## config.mk

```make
export PLATFORM = ihp-sg13g2
export DESIGN_NAME = addsub_multicycle_flat
export DESIGN_NICKNAME = d
export VERILOG_FILES = /design/src/rtl/addsub_multicycle_if.sv /design/src/rtl/addsub_multicycle.sv /design/src/flat_wrapper.sv
export SDC_FILE = /design/constraint.sdc
export NUM_CORES = 1
export LEC_CHECK = 0
export ABC_AREA = 1
export BUFFER_PORTS_ARGS = -buffer_cell sg13g2_buf_2
export CORE_MARGIN = 25
export CORE_UTILIZATION = 55
export DETAILED_ROUTE_END_ITERATION = 10
export PLACE_DENSITY = 0.81
export RECOVER_POWER = 25
export SETUP_SLACK_MARGIN = 0.4
export SLEW_MARGIN = 20
export SYNTH_ARGS = -nofsm -noshare
export SYNTH_HDL_FRONTEND = slang
export SYNTH_SLANG_ARGS = --single-unit
export TNS_END_PERCENT = 10
```

## constraint.sdc

```tcl
create_clock -name i_clk -period 2.4 [get_ports i_clk]
set_clock_uncertainty 0.1 [all_clocks]
set_input_delay 0.48 -clock i_clk [delete_from_list [all_inputs] [get_ports i_clk]]
set_output_delay 0.48 -clock i_clk [all_outputs]
set_load 0.01 [all_outputs]
```

## src/rtl/addsub_multicycle_if.sv

```systemverilog
// Operand/result bundle between the calculator control FSM (master) and the
// multi-cycle adder/subtractor (slave).
//
// Handshake: the master raises i_start with i_mode/i_A/i_B/i_Cin valid; the
// slave samples them only while idle or in its done cycle. o_busy is high
// while the operation ripples. o_done pulses for one cycle when o_sum,
// o_carry, o_overflow and o_zero have been committed, and those results hold
// until the next commit. i_start while busy is ignored.
interface addsub_multicycle_if #(
  parameter int WIDTH = 16
);
  logic             i_start;
  logic             i_mode;
  logic [WIDTH-1:0] i_A;
  logic [WIDTH-1:0] i_B;
  logic             i_Cin;
  logic             o_busy;
  logic             o_done;
  logic [WIDTH-1:0] o_sum;
  logic             o_carry;
  logic             o_overflow;
  logic             o_zero;

  modport master (
    output i_start, i_mode, i_A, i_B, i_Cin,
    input  o_busy, o_done, o_sum, o_carry, o_overflow, o_zero
  );

  modport slave (
    input  i_start, i_mode, i_A, i_B, i_Cin,
    output o_busy, o_done, o_sum, o_carry, o_overflow, o_zero
  );
endinterface

```

## src/rtl/addsub_multicycle.sv

```systemverilog
// Multi-cycle WIDTH-bit adder/subtractor. One SLICE-bit ripple chain is reused
// NSLICE times; the carry between slices lives in carry_q. Subtract is done
// as A + ~B + ~Cin, so o_carry = 1 means "no borrow" in subtract mode.
// The operand registers shift right by SLICE each RUN cycle so the active
// slice is always the low SLICE bits; the result register fills from the top.
module addsub_multicycle #(
  parameter int WIDTH = 16,
  parameter int SLICE = 4
) (
  input  logic                i_clk,
  input  logic                i_reset,
  addsub_multicycle_if.slave  bus,
  output logic [1:0]          o_dbg_state
);
  localparam int NSLICE = WIDTH / SLICE;
  localparam int CW     = (NSLICE > 1) ? $clog2(NSLICE) : 1;
  localparam logic [CW-1:0] LAST = CW'(NSLICE - 1);

  typedef enum logic [1:0] {
    IDLE = 2'd0,
    RUN  = 2'd1,
    DONE = 2'd2
  } state_t;

  state_t           state_q;
  logic [WIDTH-1:0] a_q;
  logic [WIDTH-1:0] b_q;
  logic             a_msb_q;
  logic             b_msb_q;
  logic             carry_q;
  logic [CW-1:0]    cnt_q;
  logic [WIDTH-1:0] res_q;
  logic [WIDTH-1:0] sum_q;
  logic             carry_out_q;
  logic             ovf_q;
  logic             busy_q;
  logic             done_q;

  logic [WIDTH-1:0] b_in;
  logic [SLICE:0]   slice_sum;
  logic [WIDTH-1:0] res_d;
  logic             accept;

  // Slice adder and the result register with the new slice shifted in at the top.
  always_comb begin
    b_in      = bus.i_mode ? ~bus.i_B : bus.i_B;
    slice_sum = {1'b0, a_q[SLICE-1:0]} + {1'b0, b_q[SLICE-1:0]}
              + {{SLICE{1'b0}}, carry_q};
    res_d     = WIDTH'({slice_sum[SLICE-1:0], res_q} >> SLICE);
    accept    = bus.i_start && ((state_q == IDLE) || (state_q == DONE));
  end

  // Control FSM plus datapath registers; all outputs are registered here.
  always_ff @(posedge i_clk or posedge i_reset) begin
    if (i_reset) begin
      state_q     <= IDLE;
      a_q         <= '0;
      b_q         <= '0;
      a_msb_q     <= 1'b0;
      b_msb_q     <= 1'b0;
      carry_q     <= 1'b0;
      cnt_q       <= '0;
      res_q       <= '0;
      sum_q       <= '0;
      carry_out_q <= 1'b0;
      ovf_q       <= 1'b0;
      busy_q      <= 1'b0;
      done_q      <= 1'b0;
    end else if (accept) begin
      // Same capture from IDLE and from DONE, giving back-to-back launches.
      state_q <= RUN;
      a_q     <= bus.i_A;
      b_q     <= b_in;
      a_msb_q <= bus.i_A[WIDTH-1];
      b_msb_q <= b_in[WIDTH-1];
      carry_q <= bus.i_Cin ^ bus.i_mode;
      cnt_q   <= '0;
      busy_q  <= 1'b1;
      done_q  <= 1'b0;
    end else begin
      case (state_q)
        RUN: begin
          a_q     <= a_q >> SLICE;
          b_q     <= b_q >> SLICE;
          carry_q <= slice_sum[SLICE];
          res_q   <= res_d;
          cnt_q   <= cnt_q + 1'b1;
          if (cnt_q == LAST) begin
            state_q     <= DONE;
            sum_q       <= res_d;
            carry_out_q <= slice_sum[SLICE];
            ovf_q       <= (a_msb_q == b_msb_q) && (slice_sum[SLICE-1] != a_msb_q);
            busy_q      <= 1'b0;
            done_q      <= 1'b1;
          end
        end
        DONE: begin
          state_q <= IDLE;
          done_q  <= 1'b0;
        end
        default: begin
          state_q <= IDLE;
          done_q  <= 1'b0;
        end
      endcase
    end
  end

  assign bus.o_busy     = busy_q;
  assign bus.o_done     = done_q;
  assign bus.o_sum      = sum_q;
  assign bus.o_carry    = carry_out_q;
  assign bus.o_overflow = ovf_q;
  assign bus.o_zero     = (sum_q == '0);
  assign o_dbg_state    = state_q;
endmodule

```

## src/flat_wrapper.sv

```systemverilog
// flat-port wrapper written by rule: the top's interface ports become plain ports
module addsub_multicycle_flat 
#(
  parameter int WIDTH = 16,
  parameter int SLICE = 4
)
  (i_clk, i_reset, o_dbg_state, bus_i_start, bus_i_mode, bus_i_A, bus_i_B, bus_i_Cin, bus_o_busy, bus_o_done, bus_o_sum, bus_o_carry, bus_o_overflow, bus_o_zero);
  addsub_multicycle_if #(.WIDTH(WIDTH)) bus_i ();
  input  logic i_clk;
  input  logic i_reset;
  output logic [1:0] o_dbg_state;
  input wire logic [$bits(bus_i.i_start)-1:0] bus_i_start;
  input wire logic [$bits(bus_i.i_mode)-1:0] bus_i_mode;
  input wire logic [$bits(bus_i.i_A)-1:0] bus_i_A;
  input wire logic [$bits(bus_i.i_B)-1:0] bus_i_B;
  input wire logic [$bits(bus_i.i_Cin)-1:0] bus_i_Cin;
  output wire logic [$bits(bus_i.o_busy)-1:0] bus_o_busy;
  output wire logic [$bits(bus_i.o_done)-1:0] bus_o_done;
  output wire logic [$bits(bus_i.o_sum)-1:0] bus_o_sum;
  output wire logic [$bits(bus_i.o_carry)-1:0] bus_o_carry;
  output wire logic [$bits(bus_i.o_overflow)-1:0] bus_o_overflow;
  output wire logic [$bits(bus_i.o_zero)-1:0] bus_o_zero;
  assign bus_i.i_start = bus_i_start;
  assign bus_i.i_mode = bus_i_mode;
  assign bus_i.i_A = bus_i_A;
  assign bus_i.i_B = bus_i_B;
  assign bus_i.i_Cin = bus_i_Cin;
  assign bus_o_busy = bus_i.o_busy;
  assign bus_o_done = bus_i.o_done;
  assign bus_o_sum = bus_i.o_sum;
  assign bus_o_carry = bus_i.o_carry;
  assign bus_o_overflow = bus_i.o_overflow;
  assign bus_o_zero = bus_i.o_zero;
  addsub_multicycle #(.WIDTH(WIDTH), .SLICE(SLICE)) u_core (.i_clk(i_clk), .i_reset(i_reset), .bus(bus_i), .o_dbg_state(o_dbg_state));
endmodule
```

==> impl_results.md, run 1 <==
- Post-layout min period: 1603 ps
- Multi-input gate area: 1954 sq um
- Arrival @ worst endpoint: 1020 ps
- Tot GR Track Use: 6.390%
- Antenna violations before repair: 0
- Worst r2r src: u_core.o_dbg_state[0]
- Sequential power share: 55.6%
- Vias/cell: 5.786
- Global-route wire length before repair: 16800 um
- Max-fanout violation count: 1
- Drt total wl: 10450 um
- Fin crit share: 66.78%
- Max frequency: 624.0 MHz
- Critical path depth: 3
- Max VDD drop: 5.681 mV
- Initial drt markers: 143
- Worst hold-check path type: reg2reg
- Clk pin slew, worst setup/hold paths: 30 ps
- P per Cell Area: 681.5 nW/um^2
- Core Footprint: 10000 sq um
- Max-Cap Viols: 0
- Synthesis-stage register bit count: 70
- Endpoints failing setup: 0
- Top cell type's share of synthesized area: 59.25%
- Post-route ant nets: 0
- RSZ-0062 raised after global routing: false
- Vias: 2482
- Post-CTS Resized: 0
- Synth Instances: 326
- Die Area: 23280 sq um
- Worst Setup End Kind: output port
- Startpoint Class: register
- Fill cells: 466
- Post-Syn Area: 5788 sq um
- CP max FO: 3
- I/O Buffers: 59
- Switching Share: 27.02%
- CTS tree: built
- Worst slew pin tran: 302.3 ps
- Clock network fraction of design power: 18.0%
- DIE HEIGHT: 152.6 um
- Dpl ws: 803.9 ps
- Syn_nets: 363
- Yosys Warn Count: 1
- Register-to-register setup slack: 820 ps
- Share of layout cells above drive strength 1: 20.28%
- Power share of the combinational group: 26.3%
- Critical path type: reg2out
- Register Area: 3429 sq um
- Die Wd: 152.6 um
- H-tree depth: 4
- Initial Utilization: 57.87%
- CTS sink cnt: 70
- Crit-path slowest cell: dfrbpq_1
- Largest net degree at the start of global routing: 17
- CTS root buf: buf_4
- Switching pwr: 0.001255 W
- Top cell type by total area after synthesis: dfrbpq_1
- DRC errors left: 0
- I/O pins: 60
- Nets: 458
- Setup repair bufs after CTS: 0
- Failing checks: fanout limit
- Hpwl dp: 8109 um
- Most frequent cell after synthesis: dfrbpq_1
- CTS max path bufs: 2
- Area grow syn2layout: 17.77%
- Worst Setup EP: bus_o_zero
- Final Hold Vio Count: 0
- Tapcells: 0
- Avg WL per Cell: 24.35 um
- Slew Limit Fails: 0
- Seq/Total Area, Yosys: 59.25%
- Setup TNS: 0 ps
- GPL Wtd Cong: 0.5290
- Avg Synthesized Cell Area: 17.75 sq um
- Site Rows: 26
- Status: complete, but fails checks
- Synth area leaders: dfrbpq_1, o21ai_1, nand2_1, a21oi_1, inv_1
- Worst stage delay on the critical path: 200 ps
- CP cell instances: nor4_1 > and4_1 > buf_2
- Total gr overflow: 0
- P_int: 0.003390 W
- Critical Path RT: 1820 ps
- N_diodes: 0
- CTS Buf Count: 17
- Netlist cell types: 27
- Commonest cells post-synth: dfrbpq_1, nand2_1, o21ai_1
- Vias in the first global route: 2651
- Relative slew slack: 87.94%
- Hold buffer count at CTS: 0
- Synth Flop Type: dfrbpq_1
- FF-to-FF path depth: 8
- Reg-to-Reg End: u_core.b_q[2]
- Pre-Repair DR Iteration Count: 4
- Later-pin clock latency in the skew report: 330 ps
- Buffers and inverters on the worst path: 1
- Worst path top cell family by delay: simple AND/OR/NAND/NOR gates
- CP Launch Point: u_core.bus.o_sum[10]
- Leak: 243.1 nW
- Worst setup margin: 797.3 ps
==> power by group through the flow <==
stage / clock network [W] / logic, W / registers [W]
floorplan: 0 / 0.000869 / 0.00257
global placement: 0 / 0.00118 / 0.00259
detailed placement: 0 / 0.00123 / 0.00260
CTS: 0.000850 / 0.00125 / 0.00259
global route: 0.000901 / 0.00139 / 0.00263
finish: 0.000837 / 0.00122 / 0.00258
==> cell type report <==
| class | count | area share [%] |
|---|---|---|
| Multi-Input combinational cell | 203 | 28.67 |
| Timing Repair Buffer | 94 | 11.58 |
| Clock inverter | 10 | 0.7985 |
| Sequential cell | 70 | 50.31 |
| Clock buffer | 17 | 5.749 |
| Inverter | 35 | 2.901 |
==> tightest hold or removal path: stages (launching register included) <==
cell and delay, ps:
dfrbpq_1 180, a21oi_1 50, nor3_1 30
==> how the worst min path moves through the flow <==
stage | start | endpoint | slack [ps] | cells after the start
global route | bus_i_A[14] | u_core.a_q[14] | 200 | 3
global placement | u_core.cnt_q[1] | u_core.cnt_q[1] | 170 | 2
CTS | u_core.cnt_q[1] | u_core.cnt_q[1] | 190 | 2
detailed placement | u_core.cnt_q[1] | u_core.cnt_q[1] | 180 | 2
floorplan | u_core.cnt_q[1] | u_core.cnt_q[1] | 160 | 2
finish | u_core.cnt_q[1] | u_core.cnt_q[1] | 190 | 2
==> metrics by stage <==
step / total power [W] / hold WS [ps] / utilization, % / instances / area [sq um]
after detailed placement: 0.003837 / 178.7 / 63.82 / 402 / 6383
after global placement: 0.003769 / 175.0 / 63.82 / 402 / 6383
after CTS: 0.004684 / 188.5 / 68.29 / 429 / 6829
after global routing: 0.004925 / 197.2 / 68.16 / 429 / 6817
final: 0.004646 / 191.2 / 68.16 / 429 / 6817
after floorplan: 0.003436 / 164.6 / - / 326 / 5790
==> layout by cell type, fill, tap and decap left out <==
cell and n:
dfrbpq_1 70, buf_2 59, nand2_1 45, inv_1 43
o21ai_1 40, buf_1 35, a21oi_1 27, nor2_1 22
buf_8 16, a22oi_1 12, nand3_1 10, xor2_1 9
mux2_1 8, nand3b_1 6, nand2_2 5, a21o_1 4
nor4_1 4, xnor2_1 3, nor2_2 2, nor2b_1 2
inv_2 1, inv_4 1, and4_1 1, nor3_2 1
a21oi_2 1, nor3_1 1, buf_4 1
==> per-layer routing <==
layer	wire length [um]	vias up	track usage, %
Metal4	186	0	0.07689
Metal2	5396	1114	15.78
Metal3	4862	34	10.30
Metal1	-	1334	-
Metal5	0	-	0
==> flip-flops by register name, summed over array words and instances (netlist names) <==
register / cells
u_core.a_msb_q: 1
u_core.a_q: 16
u_core.b_msb_q: 1
u_core.b_q: 16
u_core.bus.o_busy: 1
u_core.bus.o_carry: 1
u_core.bus.o_overflow: 1
u_core.bus.o_sum: 16
u_core.carry_q: 1
u_core.cnt_q: 2
u_core.o_dbg_state: 2
u_core.res_q: 12
==> logic make-up after synthesis <==
kind of cell	Yosys count	synth area share (%)
compound gates	84	13.88
xor+xnor	12	3.010
buf+inv	53	6.866
flops	70	59.25
mux	8	2.508
simple gates	99	14.48
No activity file was read; power rests on OpenSTA's default activity.
==> run 2, diff against run 1 <==
- ABC_AREA: 1 -> 0
- CORE_UTILIZATION: 55 -> 50
- PLACE_DENSITY: 0.81 -> 0.78
- clock period: 2.4 -> 1.4 ns (I/O delays scaled with it)
==> impl_results.md, run 2 <==
- Critical path type: reg2out
- Vias: 2396 (-3.5%)
- Clock network fraction of design power: 16.8% (-1.2 points)
- Avg WL per Cell: 25.93 um (+6.5%)
- Setup TNS: 0 ps (unchanged)
- Share of layout cells above drive strength 1: 29.02% (+8.7 points)
- Switching pwr: 0.002151 W (+71%)
- Switching Share: 25.42% (-1.6 points)
- CP max FO: 3 (unchanged)
- Worst hold-check path type: in2reg
- Max VDD drop: 6.735 mV (+19%)
- Post-Syn Area: 5623 sq um (-2.9%)
- Largest net degree at the start of global routing: 17 (unchanged)
- N_diodes: 0 (unchanged)
- Most frequent cells in the layout: buf_2, nand2_1, dfrbpq_1, buf_1, a22oi_1
- GPL Wtd Cong: 0.5292 (about the same)
- Core Footprint: 10780 sq um (+7.8%)
- Register-to-register setup slack: 220 ps (-600 ps)
- Max frequency: 753.5 MHz
- Min-delay src: bus_i_A[14]
- Worst stage delay on the critical path: 200 ps (about the same)
- Initial Utilization: 52.17% (-5.7 points)
- Hold Crit Depth: 3 (+1)
- Nets: 446 (-2.6%)
- Sequential power share: 53.0% (-2.6 points)
- Endpoints failing setup: 0 (unchanged)
- Antenna violations before repair: 0 (unchanged)
- Area grow syn2layout: 28.75%
- CTS tree: built
- Util after Layout: 67.17% (-0.99 points)
- CP cell instances: nor4_2 > and4_1 > buf_2
- Initial drt markers: 162 (+13%)
- Site Rows: 27 (+3.8%)
- Simple-gate share of the synthesized area: 11.55% (-2.9 points)
- Buffers and inverters on the worst path: 1 (unchanged)
- Top cell type by total area after synthesis: dfrbpq_1
- Yosys Warn Count: 1 (unchanged)
- Worst r2r src: u_core.a_q[1]
- CTS Buf Count: 17 (unchanged)
- Top cell type's share of synthesized area: 61.00% (+1.7 points)
- DRC errors left: 0 (unchanged)
- Mux cell area share after synthesis: 7.746% (+5.2 points)
- Commonest cells post-synth: dfrbpq_1, nand2_1, a22oi_1
- Global-route wire length before repair: 16780 um (-0.17%)
- Failing checks: fanout limit
- Fin crit share: 94.79%
- Tapcells: 0 (unchanged)
- Post-layout min period: 1327 ps
- Die Wd: 156.0 um (+2.3%)
- Vias/cell: 5.746 (-0.69%)
- Largest family of logic cells by synthesized area: simple AND/OR/NAND/NOR gates
- I/O pins: 60 (unchanged)
- Worst slew pin tran: 229.8 ps (-72.45 ps)
- Hpwl dp: 7948 um (-2.0%)
- Clk pin slew, worst setup/hold paths: 30 ps (about the same)
- RSZ-0062 raised after global routing: true
- WL Metal3: 4800 um (-1.3%)
- Netlist cell types: 25 (-7.4%)
- Busiest grt layer: Metal2
- Syn_nets: 317 (-13%)
- Later-pin clock latency in the skew report: 340 ps (about the same)
- Compound-Gate Fraction of Synth Area: 9.823% (-4.1 points)
- CTS sink cnt: 70 (unchanged)
- Final Hold Vio Count: 0 (unchanged)
- WL Metal2: 5799 um (+7.5%)
- Pre-Repair DR Iteration Count: 4 (unchanged)
- Avg Synthesized Cell Area: 20.08 sq um (+13%)
- Tot GR Track Use: 6.298% (-0.092 points)
- P_int: 0.006310 W (+86%)
- P per Cell Area: 1169 nW/um^2 (+72%)
- Arrival @ worst endpoint: 950 ps (-70 ps)
- FF-to-FF path depth: 8 (unchanged)
- Synth area leaders: dfrbpq_1, nand2_1, mux2_1, a22oi_1, xor2_1
- Synthesis-stage register bit count: 70 (unchanged)
- Synth Instances: 280 (-14%)
- Die Area: 24350 sq um (+4.6%)
- Crit-path slowest cell: dfrbpq_2
- Power share of the combinational group: 30.1% (+3.8 points)
- Max-Cap Viols: 0 (unchanged)
- DIE HEIGHT: 156.0 um (+2.3%)
- CP Launch Point: u_core.bus.o_sum[14]
- CTS max path bufs: 2 (unchanged)
- Commonest non-fill, non-tap cell in the layout: buf_2
- Fill cells: 498 (+6.9%)
- Critical Path RT: 1020 ps (-800 ps)
- Worst Setup End Kind: output port
- Post-route ant nets: 0 (unchanged)
- H-tree depth: 4 (unchanged)
- Grt Metal3 use: 9.895% (-0.41 points)
- Synth Flop Type: dfrbpq_1
- Worst path top cell family by delay: simple AND/OR/NAND/NOR gates
- Leak: 275.6 nW (+13%)
- Relative slew slack: 90.83% (+2.9 points)
- Seq/Total Area, Yosys: 61.00% (+1.7 points)
- Vias in the first global route: 2548 (-3.9%)
- Drt total wl: 10810 um (+3.5%)
- Slew Limit Fails: 0 (unchanged)
- GR Metal4 Demand/Resource: 0.2271% (+0.15 points)
- Max-fanout violation count: 1 (unchanged)
- Status: complete, but fails checks
- Metal2 Use GR: 15.76% (-0.018 points)
- Startpoint Class: register
- Total gr overflow: 0 (unchanged)
- I/O Buffers: 59 (unchanged)
- Xor and xnor area share after synthesis: 6.713% (+3.7 points)
- Most frequent cell after synthesis: dfrbpq_1
- WL Metal4: 213 um (+15%)
- Critical path depth: 3 (unchanged)
- CTS root buf: buf_4
run 2: stage by stage:
stage          total power, W  cells  hold WS (ps)  worst slack (ps)  instance area, sq um
4_1_cts              0.008351    410         13.66             84.38                  7140
6_report             0.008462    417         36.35             72.89                  7239
5_1_grt              0.008933    417         1.467             10.98                  7239
2_1_floorplan        0.005723    280         167.0             232.7                  5628
3_5_place_dp         0.006537    360         179.6             57.86                  6369
3_3_place_gp         0.006425    360         176.9             139.1                  6369
run 2: layout make-up:
cell class,instances,area [sq um],share of cell area (%)
Clock buffer,17,391.9,5.414
Clock inverter,10,54.43,0.7519
Inverter,9,50.80,0.7018
Multi-Input combinational cell,184,2067,28.55
Sequential cell,70,3460,47.79
Timing Repair Buffer,127,1216,16.79
run 2: cells by family (layout without fill, tap and decap cells):
family / Yosys count / after routing
compound gates: 52 / 52
flops: 70 / 70
buf+inv: 26 / 163
mux: 24 / 24
simple gates: 82 / 82
xor+xnor: 26 / 26
run 2: worst min-delay path: cells and delay by family:
kind / cells / cell delay (ps)
buffers and inverters: 2 / 90
AOI/OAI and AO/OA: 1 / 70
run 2: final timing paths:
check	end
min in group asynchronous	u_core.a_q[0]
max	bus_o_zero
max in group asynchronous	u_core.a_q[7]
min	u_core.a_q[14]
max reg2reg	u_core.bus.o_carry
min reg2reg	u_core.b_q[7]
run 2: power groups by stage:
stage / combinational, W / clock, W / sequential (W)
floorplan: 0.00135 / 0 / 0.00438
global placement: 0.00199 / 0 / 0.00443
detailed placement: 0.00207 / 0 / 0.00447
CTS: 0.00242 / 0.00145 / 0.00448
global route: 0.00281 / 0.00155 / 0.00458
finish: 0.00255 / 0.00142 / 0.00449
run 2: timing repair:
item                                   in CTS  in global routing
hold buffers                                1                  2
setup buffers                              22                  5
pin swaps                                   8                  4
resized for setup                          36                  9
setup endpoints to repair                  81                 86
endpoints found under the hold margin       1                  2
run 2: per-layer routing:
metal / vias up / share of wire [%]
Metal5: - / 0
Metal2: 1067 / 54
Metal1: 1301 / -
Metal4: 0 / 2.0
Metal3: 28 / 44
==> run 3, diff against run 2 <==
- REMOVE_ABC_BUFFERS: default -> 1
==> impl_results.md, run 3 (synthesized netlist as in run 2, its figures left out) <==
- Pre-Repair DR Iteration Count: 4 (unchanged)
- Area grow syn2layout: 26.46%
- Share of layout cells above drive strength 1: 28.82% (-0.20 points)
- Initial Utilization: 52.17% (unchanged)
- Fin crit share: 93.72% (-1.1 points)
- Startpoint Class: register
- Failing checks: fanout limit
- Crit-path slowest cell: dfrbpq_2
- DRC errors left: 0 (unchanged)
- Hold Crit Depth: 3 (unchanged)
- Util after Layout: 65.98% (-1.2 points)
- Register-to-register setup slack: 190 ps (-30 ps)
- H-tree depth: 4 (unchanged)
- Status: complete, but fails checks
- DIE HEIGHT: 156.0 um (unchanged)
- Die Wd: 156.0 um (unchanged)
- CP cell instances: nor4_2 > and4_1 > buf_2
- Core Footprint: 10780 sq um (unchanged)
- CTS root buf: buf_4
- Critical path type: reg2out
- Post-route ant nets: 0 (unchanged)
- N_diodes: 0 (unchanged)
- CTS sink cnt: 70 (unchanged)
- Relative slew slack: 90.83% (about the same)
- Worst hold-check path type: in2reg
- Global-route wire length before repair: 16130 um (-3.9%)
- CTS Buf Count: 17 (unchanged)
- Total gr overflow: 0 (unchanged)
- Worst Setup End Kind: output port
- I/O Buffers: 59 (unchanged)
- Max VDD drop: 22.58 mV (+240%)
- Arrival @ worst endpoint: 930 ps (-20 ps)
- Drt total wl: 10270 um (-5.0%)
- Final Hold Vio Count: 0 (unchanged)
- Critical Path RT: 1020 ps (about the same)
- Largest net degree at the start of global routing: 17 (unchanged)
- Reg-to-Reg End: u_core.carry_q
- Die Area: 24350 sq um (unchanged)
- Nets: 435 (-2.5%)
- Worst slew pin tran: 229.8 ps (-0.01669 ps)
- Initial drt markers: 88 (-46%)
- Vias/cell: 5.813 (+1.2%)
- Leak: 280.3 nW (+1.7%)
- P per Cell Area: 1164 nW/um^2 (-0.45%)
- CP max FO: 3 (unchanged)
- Vias in the first global route: 2499 (-1.9%)
- Antenna violations before repair: 0 (unchanged)
- Commonest non-fill, non-tap cell in the layout: buf_2
- Max-Cap Viols: 0 (unchanged)
- Max frequency: 762.1 MHz (+1.1%)
- Min-delay src: bus_i_A[4]
- Later-pin clock latency in the skew report: 340 ps (about the same)
- Clk pin slew, worst setup/hold paths: 30 ps (about the same)
- Worst r2r src: u_core.carry_q
- CTS max path bufs: 2 (unchanged)
- Avg WL per Cell: 25.29 um (-2.5%)
- GPL Wtd Cong: 0.5157 (-2.6%)
- RSZ-0062 raised after global routing: true
- Vias: 2360 (-1.5%)
- Buffers and inverters on the worst path: 1 (unchanged)
- Slew Limit Fails: 0 (unchanged)
- Site Rows: 27 (unchanged)
- Max-fanout violation count: 1 (unchanged)
- Most frequent cells in the layout: buf_2, nand2_1, dfrbpq_1, buf_1, a22oi_1
- I/O pins: 60 (unchanged)
- Hpwl dp: 7854 um (-1.2%)
- FF-to-FF path depth: 6 (-2)
- Setup TNS: 0 ps (unchanged)
- Post-layout min period: 1312 ps (-15.00 ps)
- Dpl ws: 138.6 ps (+80.75 ps)
- Hold Path Sink: u_core.a_q[4]
- Worst setup margin: 87.89 ps (+15.00 ps)
- Endpoints failing setup: 0 (unchanged)
- CTS tree: built
- Tapcells: 0 (unchanged)
- Tot GR Track Use: 6.042% (-0.26 points)
- Worst path top cell family by delay: simple AND/OR/NAND/NOR gates
- Worst stage delay on the critical path: 190 ps (about the same)
run 3: cell count changes in the layout (fill, tap and decap cells not counted), sizes merged:
| cell | delta |
|---|---|
| buf | -9 |
| dlygate4sd3 | -2 |
run 3: how the worst max path moves through the flow:
stage / from / end / slack [ps] / cells past startpoint
global placement: u_core.o_dbg_state[0] / u_core.a_q[15] / 130 / 7
floorplan: u_core.o_dbg_state[0] / u_core.bus.o_overflow / -990 / 5
detailed placement: u_core.b_q[0] / u_core.bus.o_overflow / 140 / 6
CTS: u_core.bus.o_sum[8] / bus_o_zero / 80 / 3
global route: u_core.bus.o_sum[0] / bus_o_zero / 30 / 3
finish: u_core.bus.o_sum[0] / bus_o_zero / 90 / 3
run 3: area by class of cell:
type	instances	area (sq um)
fillers	521	3667
flip-flops and latches	70	3458
repair buffers	116	1085
multi-input cells	184	2070
clock inverters	10	54.43
inverters	9	50.80
clock buffers	17	391.9
run 3: power breakdown:
part	total, W	switching [W]	internal, W
Sequential	0.00449	0.000442	0.00404
Clock	0.00142	0.000538	0.000882
Combinational	0.00237	0.00108	0.00129
run 3: through the flow:
step	power [W]	instance area, sq um	hold slack [ps]	instances
after floorplan	0.005679	5496	167.0	263
after global placement	0.006401	6343	175.8	360
after detailed placement	0.006494	6343	180.3	360
after CTS	0.008200	7024	24.74	396
after global routing	0.008737	7111	13.64	406
final	0.008274	7111	32.39	406
run 3: timing repair:
| item | CTS | global route |
|---|---|---|
| endpoints found under the hold margin | 1 | 0 |
| resized for setup | 31 | 12 |
| pin swaps | 3 | 12 |
| endpoints found under the setup margin | 81 | 86 |
| hold buffers | 1 | 0 |
| setup buffers | 8 | 10 |
run 3: worst reg2reg max path: stages, from the launching register on:
cell and delay, ps:
dfrbpq_2 210, o21ai_1 90, a21o_1 130, a221oi_1 180, a21o_1 120, o21ai_1 80, a221oi_1 160
run 3: layer usage:
layer   share of wire, %  track usage [%]  wire (um)  up-vias
Metal1                 -                -          -     1271
Metal2                54            15.14       5532     1075
Metal3                46            9.648       4676       14
Metal4              0.57                0         59        0
Metal5                 0                0          0        -
